File: src/rtl/uart_rx_param_if.sv
`default_nettype none
`timescale 1ns/1ps
// ============================================================================
//  Module   : uart_rx_param_if
//  Purpose  : Word-delivery bundle of the UART receiver. The receiver
//             presents a word with its error flags and a valid strobe. The
//             consumer answers with ready. busy reports frame activity.
//  Ports    : data[DATA_BITS], valid, parity_err, frame_err, overrun, busy
//             are driven by the receiver (master). ready is driven by the
//             consumer (slave).
//  Revision : 1.0  initial release
// ============================================================================
interface uart_rx_param_if #(
  parameter int DATA_BITS = 8
);
  logic [DATA_BITS-1:0] data;
  logic                 valid;
  logic                 ready;
  logic                 parity_err;
  logic                 frame_err;
  logic                 overrun;
  logic                 busy;

  modport master (
    output data, valid, parity_err, frame_err, overrun, busy,
    input  ready
  );

  modport slave (
    input  data, valid, parity_err, frame_err, overrun, busy,
    output ready
  );
endinterface
`default_nettype wire

File: src/rtl/uart_rx_param.sv
`default_nettype none
`timescale 1ns/1ps
// ============================================================================
//  Module   : uart_rx_param
//  Purpose  : Parameterised UART receiver. The receiver synchronises rx and
//             times every sample from the start edge. It assembles the data
//             bits and checks the optional parity and the stop bits. It
//             then delivers the word through a valid/ready holding register.
//  Ports    : clk  - rising-edge clock
//             rst  - synchronous active-high reset
//             rx   - serial line (idle high, asynchronous to clk)
//             bus  - master side of uart_rx_param_if
//                    (data, valid, ready, parity_err, frame_err, overrun, busy)
//  Revision : 1.0  initial release
// ============================================================================
module uart_rx_param #(
  parameter int CLKS_PER_BIT = 20,
  parameter int DATA_BITS    = 8,
  parameter int PARITY       = 0,
  parameter int STOP_BITS    = 1,
  parameter int MSB_FIRST    = 0
) (
  input  wire logic        clk,
  input  wire logic        rst,
  input  wire logic        rx,
  uart_rx_param_if.master  bus
);

  localparam int c_cnt_w = $clog2(CLKS_PER_BIT);

  localparam logic [c_cnt_w-1:0] c_half_m1   = c_cnt_w'(CLKS_PER_BIT / 2 - 1);
  localparam logic [c_cnt_w-1:0] c_full_m1   = c_cnt_w'(CLKS_PER_BIT - 1);
  localparam logic [c_cnt_w-1:0] c_cnt_one   = c_cnt_w'(1);
  localparam logic [3:0]         c_last_data = 4'(DATA_BITS - 1);
  localparam logic [3:0]         c_last_stop = 4'(STOP_BITS - 1);

  localparam logic [2:0] c_st_idle   = 3'd0;
  localparam logic [2:0] c_st_start  = 3'd1;
  localparam logic [2:0] c_st_data   = 3'd2;
  localparam logic [2:0] c_st_parity = 3'd3;
  localparam logic [2:0] c_st_stop   = 3'd4;

  logic                 r_rx_meta;
  logic                 r_rx_s;
  logic [2:0]           r_state;
  logic [c_cnt_w-1:0]   r_cnt;
  logic [3:0]           r_idx;
  logic [DATA_BITS-1:0] r_shift;
  logic                 r_pe_acc;
  logic                 r_fe_acc;

  logic [DATA_BITS-1:0] r_data;
  logic                 r_valid;
  logic                 r_parity_err;
  logic                 r_frame_err;
  logic                 r_overrun;

  logic                 w_tick_half;
  logic                 w_tick_full;
  logic                 w_done;
  logic                 w_par_calc;
  logic                 w_par_err;
  logic [DATA_BITS-1:0] w_shift_next;

  // Sample points sit mid-bit. START waits half a bit and every later state
  // waits one whole bit after the previous sample.
  assign w_tick_half = (r_cnt == c_half_m1);
  assign w_tick_full = (r_cnt == c_full_m1);

  // The frame completes on the sample of its last stop bit.
  assign w_done = (r_state == c_st_stop) && w_tick_full && (r_idx == c_last_stop);

  // The held shift register is the complete word by the time the parity bit
  // is sampled.
  assign w_par_calc = (^r_shift) ^ r_rx_s;
  assign w_par_err  = (PARITY == 2) ? ~w_par_calc : w_par_calc;

  generate
    if (MSB_FIRST != 0) begin : g_msb_first
      assign w_shift_next = {r_shift[DATA_BITS-2:0], r_rx_s};
    end else begin : g_lsb_first
      assign w_shift_next = {r_rx_s, r_shift[DATA_BITS-1:1]};
    end
  endgenerate

  always_ff @(posedge clk) begin
    if (rst) begin
      r_rx_meta    <= 1'b1;
      r_rx_s       <= 1'b1;
      r_state      <= c_st_idle;
      r_cnt        <= '0;
      r_idx        <= '0;
      r_shift      <= '0;
      r_pe_acc     <= 1'b0;
      r_fe_acc     <= 1'b0;
      r_data       <= '0;
      r_valid      <= 1'b0;
      r_parity_err <= 1'b0;
      r_frame_err  <= 1'b0;
      r_overrun    <= 1'b0;
    end else begin
      r_rx_meta <= rx;
      r_rx_s    <= r_rx_meta;

      case (r_state)
        c_st_idle: begin
          r_cnt <= '0;
          r_idx <= '0;
          if (!r_rx_s) begin
            r_state  <= c_st_start;
            r_pe_acc <= 1'b0;
            r_fe_acc <= 1'b0;
          end
        end

        c_st_start: begin
          if (w_tick_half) begin
            r_cnt   <= '0;
            // A line already back high at mid-start was a glitch.
            r_state <= r_rx_s ? c_st_idle : c_st_data;
          end else begin
            r_cnt <= r_cnt + c_cnt_one;
          end
        end

        c_st_data: begin
          if (w_tick_full) begin
            r_cnt   <= '0;
            r_shift <= w_shift_next;
            if (r_idx == c_last_data) begin
              r_idx   <= '0;
              r_state <= (PARITY != 0) ? c_st_parity : c_st_stop;
            end else begin
              r_idx <= r_idx + 4'd1;
            end
          end else begin
            r_cnt <= r_cnt + c_cnt_one;
          end
        end

        c_st_parity: begin
          if (w_tick_full) begin
            r_cnt    <= '0;
            r_pe_acc <= w_par_err;
            r_state  <= c_st_stop;
          end else begin
            r_cnt <= r_cnt + c_cnt_one;
          end
        end

        c_st_stop: begin
          if (w_tick_full) begin
            r_cnt <= '0;
            if (!r_rx_s) begin
              r_fe_acc <= 1'b1;
            end
            if (r_idx == c_last_stop) begin
              // Returning now lets a start edge in the next cycle be seen.
              r_idx   <= '0;
              r_state <= c_st_idle;
            end else begin
              r_idx <= r_idx + 4'd1;
            end
          end else begin
            r_cnt <= r_cnt + c_cnt_one;
          end
        end

        default: begin
          r_state <= c_st_idle;
          r_cnt   <= '0;
          r_idx   <= '0;
        end
      endcase

      // A new word always wins over the held one. An unaccepted held word
      // is lost, and overrun flags that loss.
      if (w_done) begin
        r_data       <= r_shift;
        r_parity_err <= r_pe_acc;
        r_frame_err  <= r_fe_acc | ~r_rx_s;
        r_overrun    <= r_valid & ~bus.ready;
        r_valid      <= 1'b1;
      end else begin
        r_overrun <= 1'b0;
        if (r_valid && bus.ready) begin
          r_valid <= 1'b0;
        end
      end
    end
  end

  assign bus.data       = r_data;
  assign bus.valid      = r_valid;
  assign bus.parity_err = r_parity_err;
  assign bus.frame_err  = r_frame_err;
  assign bus.overrun    = r_overrun;
  assign bus.busy       = (r_state != c_st_idle);

endmodule
`default_nettype wire

File: src/flat_wrapper.sv
// flat-port wrapper written by rule: the top's interface ports become plain ports
module uart_rx_param_flat 
#(
  parameter int CLKS_PER_BIT = 20,
  parameter int DATA_BITS    = 8,
  parameter int PARITY       = 0,
  parameter int STOP_BITS    = 1,
  parameter int MSB_FIRST    = 0
)
  (clk, rst, rx, bus_data, bus_valid, bus_parity_err, bus_frame_err, bus_overrun, bus_busy, bus_ready);
  uart_rx_param_if #(.DATA_BITS(DATA_BITS)) bus_i ();
  input  wire logic clk;
  input  wire logic rst;
  input  wire logic rx;
  output wire logic [$bits(bus_i.data)-1:0] bus_data;
  output wire logic [$bits(bus_i.valid)-1:0] bus_valid;
  output wire logic [$bits(bus_i.parity_err)-1:0] bus_parity_err;
  output wire logic [$bits(bus_i.frame_err)-1:0] bus_frame_err;
  output wire logic [$bits(bus_i.overrun)-1:0] bus_overrun;
  output wire logic [$bits(bus_i.busy)-1:0] bus_busy;
  input wire logic [$bits(bus_i.ready)-1:0] bus_ready;
  assign bus_data = bus_i.data;
  assign bus_valid = bus_i.valid;
  assign bus_parity_err = bus_i.parity_err;
  assign bus_frame_err = bus_i.frame_err;
  assign bus_overrun = bus_i.overrun;
  assign bus_busy = bus_i.busy;
  assign bus_i.ready = bus_ready;
  uart_rx_param #(.CLKS_PER_BIT(CLKS_PER_BIT), .DATA_BITS(DATA_BITS), .PARITY(PARITY), .STOP_BITS(STOP_BITS), .MSB_FIRST(MSB_FIRST)) u_core (.clk(clk), .rst(rst), .rx(rx), .bus(bus_i));
endmodule
File: config.mk
export PLATFORM = asap7
export DESIGN_NAME = uart_rx_param_flat
export DESIGN_NICKNAME = d
export VERILOG_FILES = /design/src/rtl/uart_rx_param_if.sv /design/src/rtl/uart_rx_param.sv /design/src/flat_wrapper.sv
export SDC_FILE = /design/constraint.sdc
export NUM_CORES = 1
export LEC_CHECK = 0
export BUFFER_PORTS_ARGS = -buffer_cell BUFx3_ASAP7_75t_R
export CAP_MARGIN = 20
export CORE_MARGIN = 2
export CORE_UTILIZATION = 64
export CORNER = BC
export DETAILED_ROUTE_END_ITERATION = 12
export MAX_ROUTING_LAYER = M5
export PLACE_DENSITY = 0.86
export SLEW_MARGIN = 20
export SYNTH_ARGS = -nofsm -noshare
export SYNTH_HDL_FRONTEND = slang
export SYNTH_SLANG_ARGS = --single-unit
File: constraint.sdc
# times in ps, capacitances in fF
create_clock -name clk -period 300 [get_ports clk]
set_input_delay 60 -clock clk [delete_from_list [all_inputs] [get_ports clk]]
set_output_delay 60 -clock clk [all_outputs]
set_load 3 [all_outputs]
Word-level counts from Yosys, hierarchy flattened
Cells that the tools add are included.
{"block": "totals", "reg_bits": 36, "in_bits": 4, "output_inout_bits": 13}
{"block": "op_classes", "add_sub_neg": 2, "eq_ne": 15, "mux": 25, "bitwise": 7, "n_reduce_logical": 18}
{"op": "3-bit 2-to-1 mux", "n": 7}
{"op": "4-bit 2-to-1 mux", "n": 4}
{"op": "3-bit one-hot mux with 5 select lines", "n": 1}
{"op": "4-bit one-hot mux with 3 select lines", "n": 1}
{"op": "5-bit 2-to-1 mux", "n": 2}
{"op": "2-bit by 1-bit != test with 1-bit output, second input constant", "n": 5}
{"op": "5-bit one-hot mux with 2 select lines", "n": 1}
{"op": "8-bit XOR reduction", "n": 1}
{"op": "7-bit AND reduction", "n": 1}
{"op": "3-bit by 2-bit == test with 1-bit output, second input constant", "n": 2}
{"op": "1-bit 2-to-1 mux", "n": 6}
{"op": "2-bit != test, second input constant", "n": 3}
{"op": "3-bit AND reduction", "n": 2}
{"op": "2-bit nonzero test", "n": 3}
{"op": "5-bit by 1-bit adder with 5-bit output, second input constant", "n": 1}
{"op": "5-bit by 4-bit == test with 1-bit output, second input constant", "n": 1}
{"op": "5-bit == test, second input constant", "n": 1}
{"op": "4-bit by 1-bit adder with 4-bit output, second input constant", "n": 1}
{"op": "4-bit by 3-bit == test with 1-bit output, second input constant", "n": 1}
{"op": "4-bit zero test", "n": 1}
{"op": "1-bit NOT", "n": 4}
{"op": "1-bit one-hot mux with 2 select lines", "n": 2}
{"op": "4-bit AND reduction", "n": 1}
{"op": "2-bit OR reduction", "n": 2}
{"op": "other kinds (11)", "n": 13}

Depth between registers and ports, before layout
Gate-level depths: netlist (run 1).
{"block": "logic_depth", "word_depth": 5, "mapped_depth": 7, "ltp_nobuf": 5}

Least setup slack after synthesis (run 1)
Ideal clock, no wire load.
{"block": "synth_path", "kind": "register to register", "from": "reg u_core.r_cnt[0]", "to": "reg u_core.r_data[0], in the netlist u_core.bus.data[0]", "setup_time_ps": 15.2, "arrival_ps": 174.2, "required_ps": 284.8, "setup_slack_ps": 110.6, "stages_incl_launch_ff": 7, "path_buffers": 2, "path_cell_list": "DFFHQNx1 -> INVx1 -> AND5x2 -> AND3x1 -> BUFx4f -> BUFx6f -> OA211x2"}
{"block": "synth_via", "elab_chain_len": 3}
{"element": "start, declared", "line": "uart_rx_param.sv:46", "rtl": "logic [c_cnt_w-1:0] r_cnt;"}
{"element": "start signal, assigned", "line": "uart_rx_param.sv:122", "rtl": "r_cnt <= r_cnt + c_cnt_one;"}
{"element": "start signal, assigned", "line": "uart_rx_param.sv:137", "rtl": "r_cnt <= r_cnt + c_cnt_one;"}
{"element": "start signal, assigned", "line": "uart_rx_param.sv:147", "rtl": "r_cnt <= r_cnt + c_cnt_one;"}
{"element": "5-bit == test", "line": "uart_rx_param.sv:68", "rtl": "assign w_tick_full = (r_cnt == c_full_m1);"}
{"element": "1-bit logical AND (2 in a row)", "line": "uart_rx_param.sv:71", "rtl": "assign w_done = (r_state == c_st_stop) && w_tick_full && (r_idx == c_last_stop);"}
{"element": "end signal, assigned", "line": "uart_rx_param.sv:179", "rtl": "r_data <= r_shift;"}
{"element": "end, declared", "line": "uart_rx_param.sv:52", "rtl": "logic [DATA_BITS-1:0] r_data;"}
No other way between the ends.
A chain may end at the register's enable or synchronous reset.

Final worst setup path (run 1)
{"block": "layout_path", "from": "reg u_core.r_state[2]", "to": "out bus_busy"}
{"block": "layout_via", "elab_chain_len": 1}
{"element": "start, declared", "line": "uart_rx_param.sv:45", "rtl": "logic [2:0] r_state;"}
{"element": "start signal, assigned", "line": "uart_rx_param.sv:90", "rtl": "r_state <= c_st_idle;"}
{"element": "start signal, assigned", "line": "uart_rx_param.sv:110", "rtl": "r_state <= c_st_start;"}
{"element": "start signal, assigned", "line": "uart_rx_param.sv:120", "rtl": "r_state <= r_rx_s ? c_st_idle : c_st_data;"}
{"element": "3-bit nonzero test", "line": "uart_rx_param.sv:198", "rtl": "assign bus.busy = (r_state != c_st_idle);"}
{"element": "end, declared", "line": "flat_wrapper.sv:20", "rtl": "output wire logic [$bits(bus_i.busy)-1:0] bus_busy;"}
No other way between the ends.

==> results of run 1 <==
[how the worst max path moves through the flow]
stage / start / end / slack, ps / cells past startpoint
2_1_floorplan: u_core.r_cnt[0] / u_core.bus.data[0] / 111 / 6
3_3_place_gp: u_core.r_cnt[0] / u_core.bus.data[2] / 89 / 4
3_5_place_dp: u_core.r_cnt[0] / u_core.bus.data[2] / 86 / 5
4_1_cts: u_core.r_state[2] / bus_busy / 76 / 3
5_1_grt: u_core.r_state[2] / bus_busy / 69 / 3
6_report: u_core.r_state[2] / bus_busy / 73 / 3
[cells in the mapped netlist]
library cell  instances
OR4x1                 3
AOI22x1               2
AND2x2                5
BUFx3                 2
AO22x1                1
AND5x2                1
XOR2x2                2
OR4x2                 2
AND4x1                4
XNOR2x2               8
OR5x1                 3
AND3x2                1
INVx1                35
OR2x2                 4
AO21x1               16
OA21x2                3
AOI211x1              1
AO222x2               1
OR2x4                 1
AND3x1                6
OAI21x1               1
OR3x1                 5
BUFx4f                1
OR3x2                 1
NAND2x1              23
AO32x1                1
DFFHQNx1             36
INVx2                 1
OA211x2              21
AO221x1               2
AOI21x1               4
NOR3x1                1
OAI22x1               1
NOR2x1                4
BUFx2                 4
BUFx6f                3
[kinds of logic after synthesis]
| logic type | synth area share, % |
|---|---|
| flip-flops | 38.9 |
| buffers and inverters | 9.68 |
| AND/OR/NAND/NOR | 22.9 |
| XOR/XNOR | 5.95 |
| AO/OA/AOI/OAI | 22.5 |
[layer usage]
layer  wire [µm]  share of wire (%)
M6             0                  0
M5             7                1.6
M3           219                 50
M4            40                9.1
M7             0                  0
M2           170                 39
[sequential cells by signal, summed over array words and instances (netlist names)]
register	cells
u_core.r_rx_s	1
u_core.bus.valid	1
u_core.bus.frame_err	1
u_core.r_rx_meta	1
u_core.r_cnt	5
u_core.bus.data	8
u_core.r_pe_acc	1
u_core.r_idx	4
u_core.r_shift	8
u_core.r_fe_acc	1
u_core.bus.overrun	1
u_core.bus.parity_err	1
u_core.r_state	3
[final cells by class]
class	instances	area share, %
Clock buffer	8	3.34
Inverter	36	5.36
Multi-Input combinational cell	128	46.7
Sequential cell	36	35.4
Tap cell	46	4.52
Timing Repair Buffer	16	4.72
[worst register-to-register path, stage by stage, from the launching register on]
cell and delay (ps):
DFFHQNx1 49, INVx1 18, AND5x2 41, AND3x1 63, OA211x2 35
[through the flow]
stage               hold slack (ps)  std cells  power (mW)  area (µm²)
finish                         31.8        270       0.334        29.7
global route                   29.8        270       0.340        29.7
CTS                            31.5        270       0.335        29.7
detailed placement             31.2        262       0.200        28.7
global placement               31.1        262       0.200        28.7
floorplan                      30.4        210       0.198        27.0
[where the power goes]
group	switching (mW)	leakage, nW	internal [mW]
combinational	0.00676	13.6	0.00484
clock	0.0621	0.805	0.0789
sequential	0.00121	5.88	0.180
total	0.0701	20.3	0.264
==> impl_metrics.ini, run 1 <==
[clocking]
h-tree-depth = 2
cts_sinks = 36
numCtsBuffers = 5
cts_tree = done
clock_path_buffers = 2
post-cts-setup-buffers = 0
cts_hold_buf = 0
cts_root_buf = BUFx2
clkTransAtPathRegs_ps = 25
clock_latency_ps = 38
postCtsResizedCells = 0

[power_and_ir_drop]
powerDensity_mw_per_mm2 = 11300
vdd_ir_drop_max_uv = 3920
p_leak_nw = 20.3

[finish]
nNetsFinal = 227
fillCellCount = 189
utilization_pct = 74.4
mostFrequentLayoutCell = DFFHQNx1
drive_above_1_share_pct = 33.5
n_antenna_cell = 0
final_cell_mix = DFFHQNx1 (36), INVx1 (35), NAND2x1 (23)
area_growth_pct = 10.1
multi_input_area_um2 = 13.9
seq_area_um2 = 10.5

[critical_path]
reg2reg_slack_ps = 86
worstPathMaxFanout = 13
crit_type = reg2out
crit_buf_inv = 2
crit_family = flip-flops
reg2reg_to = u_core.bus.data[5]
cp.arrival_ps = 167
crit_path_end_kind = output pin
ff2ff_path_depth = 4
cp.required_ps = 240
regToRegStartpoint = u_core.r_cnt[1]
start_kind = flip-flop
cpMaxStageDelayCell = DFFHQNx1
path_cells = AND3x1 > INVx1 > BUFx3
cpPeakStageDelay_ps = 69

[die]
initial_core_util_pct = 67.6
fp-row-count = 23
fp.dieH_um = 10.5
fp.dieW_um = 10.5
die_area_um2 = 110
num_io_pins = 17
core_um2 = 39.9

[drt]
avgViaCountPerCell = 6.69
wire_per_inst_um = 1.62
vias = 1806
ant_nets = 0
drtPass1Iterations = 4
drt_iter0_drc = 22
post-route-drc-count = 0
wl_um = 438

[placement]
gp_congestion = 0.574
post-place-ws_ps = 85.5
dp_hpwl_um = 329
port_buffers = 16

[logic_synthesis]
yosysWarnings = 1
synth_nets = 214
ys_top_cells_by_area = DFFHQNx1 (39%), OA211x2 (9.1%), NAND2x1 (7.5%), INVx1 (5.7%), AO21x1 (5.2%)
ys_seq_area_share_pct = 38.9
synth_area_leader_cell = DFFHQNx1
synth_area_um2 = 27.0
yosysTopAreaCellShare_pct = 38.9
avgSynthCellArea_um2 = 0.128
syn_inst = 210
synthDistinctLibCells = 36
synth-seq-cells = 36

[global_route]
grt_pass1_wl_um = 733
grt.busiest_layer = M2
grt.m3_usage_pct = 10.3
track_usage_pct = 6.50
grt_use_m2_pct = 10.7
first_global_vias = 1670
gr-total-overflow = 0
grt_start_max_net_pins = 27
use_m4_pct = 1.93

[timing]
finalSetupTns_ps = 0
fmax_mhz = 4410
slew_viol_final = 0
worst_slew_pin_slew_ps = 111
min_period_over_period_pct = 75.5
finalHoldViolCount = 0
rsz0062_at_grt = no
finalCriticalPeriod_ps = 227
setup_ws_ps = 73.5
clock_skew_ps = 3.20
slew_headroom_pct = 65.4
setup_viol = 0

[hold_path]
hold_depth = 2
worstHoldEndpoint = u_core.r_rx_meta
hold_path.startpoint = rx
hold_path.class = in2reg

[outcome]
status = finished, final reports clean

[job]
max_cap_viol_count = 0
No activity file was read; power rests on OpenSTA's default activity.
==> run 2: changes to the inputs <==
--- a/config.mk
+++ b/config.mk
@@ -8,11 +8,11 @@
 export BUFFER_PORTS_ARGS = -buffer_cell BUFx3_ASAP7_75t_R
 export CAP_MARGIN = 20
 export CORE_MARGIN = 2
-export CORE_UTILIZATION = 64
+export CORE_UTILIZATION = 59
 export CORNER = BC
 export DETAILED_ROUTE_END_ITERATION = 12
 export MAX_ROUTING_LAYER = M5
-export PLACE_DENSITY = 0.86
+export PLACE_DENSITY = 0.81
 export SLEW_MARGIN = 20
 export SYNTH_ARGS = -nofsm -noshare
 export SYNTH_HDL_FRONTEND = slang
==> constraint.sdc (replaced) <==
# times in ps, capacitances in fF
create_clock -name clk -period 230 [get_ports clk]
set_input_delay 46 -clock clk [delete_from_list [all_inputs] [get_ports clk]]
set_output_delay 46 -clock clk [all_outputs]
set_load 3 [all_outputs]
==> impl_metrics.ini, run 2 (synthesis results as in run 1) <==
[outcome]
status = finished, final reports clean

[finish]
fillCellCount = 228
mostFrequentLayoutCell = DFFHQNx1
nNetsFinal = 234
drive_above_1_share_pct = 35.5
area_growth_pct = 13.0
final_cell_mix = DFFHQNx1 (36), INVx1 (35), NAND2x1 (23), BUFx3 (23), OA211x2 (21)
n_antenna_cell = 0
fin_cells = 279
design_area_um2 = 30.5
utilization_pct = 70.2

[power_and_ir_drop]
seq_power_share_pct = 51.8
internal_power_uw = 361
power_frac_comb_pct = 3.5
clockPowerShare_pct = 44.8
power_switching_uw = 96.5
vdd_ir_drop_max_uv = 2920
p_leak_nw = 21.3
swShare_pct = 21.1
powerDensity_mw_per_mm2 = 15000

[die]
initial_core_util_pct = 62.1
fp.dieW_um = 10.8
num_io_pins = 17
fp.dieH_um = 10.8
core_um2 = 43.4
die_area_um2 = 116
fp-row-count = 24

[clocking]
clock_latency_ps = 40
numCtsBuffers = 5
cts_tree = done
cts_root_buf = BUFx2
clock_path_buffers = 2
h-tree-depth = 2
post-cts-setup-buffers = 0
cts_sinks = 36
clkTransAtPathRegs_ps = 26
cts_hold_buf = 0
postCtsResizedCells = 0

[critical_path]
start_kind = flip-flop
crit_path_end_kind = output pin
cp.required_ps = 184
crit_type = reg2out
cpMaxStageDelayCell = DFFHQNx1
worstPathMaxFanout = 10
cp.arrival_ps = 159
path_cells = AND3x1 > INVx1 > BUFx3
cpPeakStageDelay_ps = 62

[drt]
wl_um = 457
post-route-drc-count = 0
avgViaCountPerCell = 6.67
ant_nets = 0
vias = 1860
wire_per_inst_um = 1.64
drtPass1Iterations = 4
drt_iter0_drc = 39

[placement]
place_inst = 271
place_area_um2 = 29.3
dp_hpwl_um = 355
port_buffers = 16
gp_congestion = 0.578

[timing]
finalCriticalPeriod_ps = 205
clock_skew_ps = 3.41
slew_viol_final = 0
fmax_mhz = 4870
rsz0062_at_grt = no
finalSetupTns_ps = 0
worst_slew_pin_slew_ps = 56.7
slew_headroom_pct = 82.3
setup_viol = 0
finalHoldViolCount = 0
min_period_over_period_pct = 89.2

[job]
max_cap_viol_count = 0

[global_route]
first_global_vias = 1698
grt_start_max_net_pins = 19
grt_pass1_wl_um = 759
gr-total-overflow = 0
track_usage_pct = 6.59

[hold_path]
hold_path.class = in2reg
[run 2: cell count changes in the layout (fill, tap and decap cells not counted)]
cell and change:
BUFx3 +7, BUFx12 +1, BUFx4f -1, BUFx2 -1, INVx3 +1
[run 2: path summary, 6_finish.rpt]
kind,startpoint,end,slack [ps],depth (start not counted)
setup / recovery,u_core.r_state[1],bus_busy,25,3
hold / removal,rx,u_core.r_rx_meta,18,2
setup reg to reg,u_core.r_state[0],u_core.r_state[2],29,5
hold reg to reg,u_core.r_rx_meta,u_core.r_rx_s,29,1
[run 2: through the flow]
step	setup WS, ps	power, mW	hold slack (ps)
detailed placement	33.3	0.262	30.8
global route	18.3	0.468	15.0
floorplan	40.6	0.259	30.4
global placement	35.7	0.262	30.4
CTS	24.3	0.459	17.0
finish	24.8	0.457	17.7
[run 2: routing by layer]
layer | wire length (µm) | part of all wire (%) | track usage (%)
M3 | 235 | 51 | 10.6
M7 | 0 | 0 | -
M5 | 7 | 1.5 | 1.32
M6 | 0 | 0 | -
M4 | 33 | 7.2 | 1.85
M2 | 181 | 40 | 10.7
[run 2: critical path, delay by kind of cell (launching register included)]
kind	cells	cell delay [ps]
flip-flops	1	62
AND/OR/NAND/NOR	1	33
buffers and inverters	2	24
[run 2: cell type report]
type	count	area, µm²	area share (%)
clock buffer	7	1.04	3.40
clock inverter	1	0.0729	0.239
inverter	36	1.59	5.22
multi-input combinational	128	13.9	45.5
sequential	36	10.5	34.5
tap	48	1.40	4.60
timing repair buffer	23	2.01	6.61
[run 2: power groups by stage]
stage / Sequential (mW) / Combinational [mW] / Clock, mW
after floorplan: 0.246 / 0.0132 / 0
after global placement: 0.246 / 0.0156 / 0
after detailed placement: 0.246 / 0.0158 / 0
after CTS: 0.237 / 0.0159 / 0.206
after global routing: 0.237 / 0.0166 / 0.214
final: 0.237 / 0.0159 / 0.205
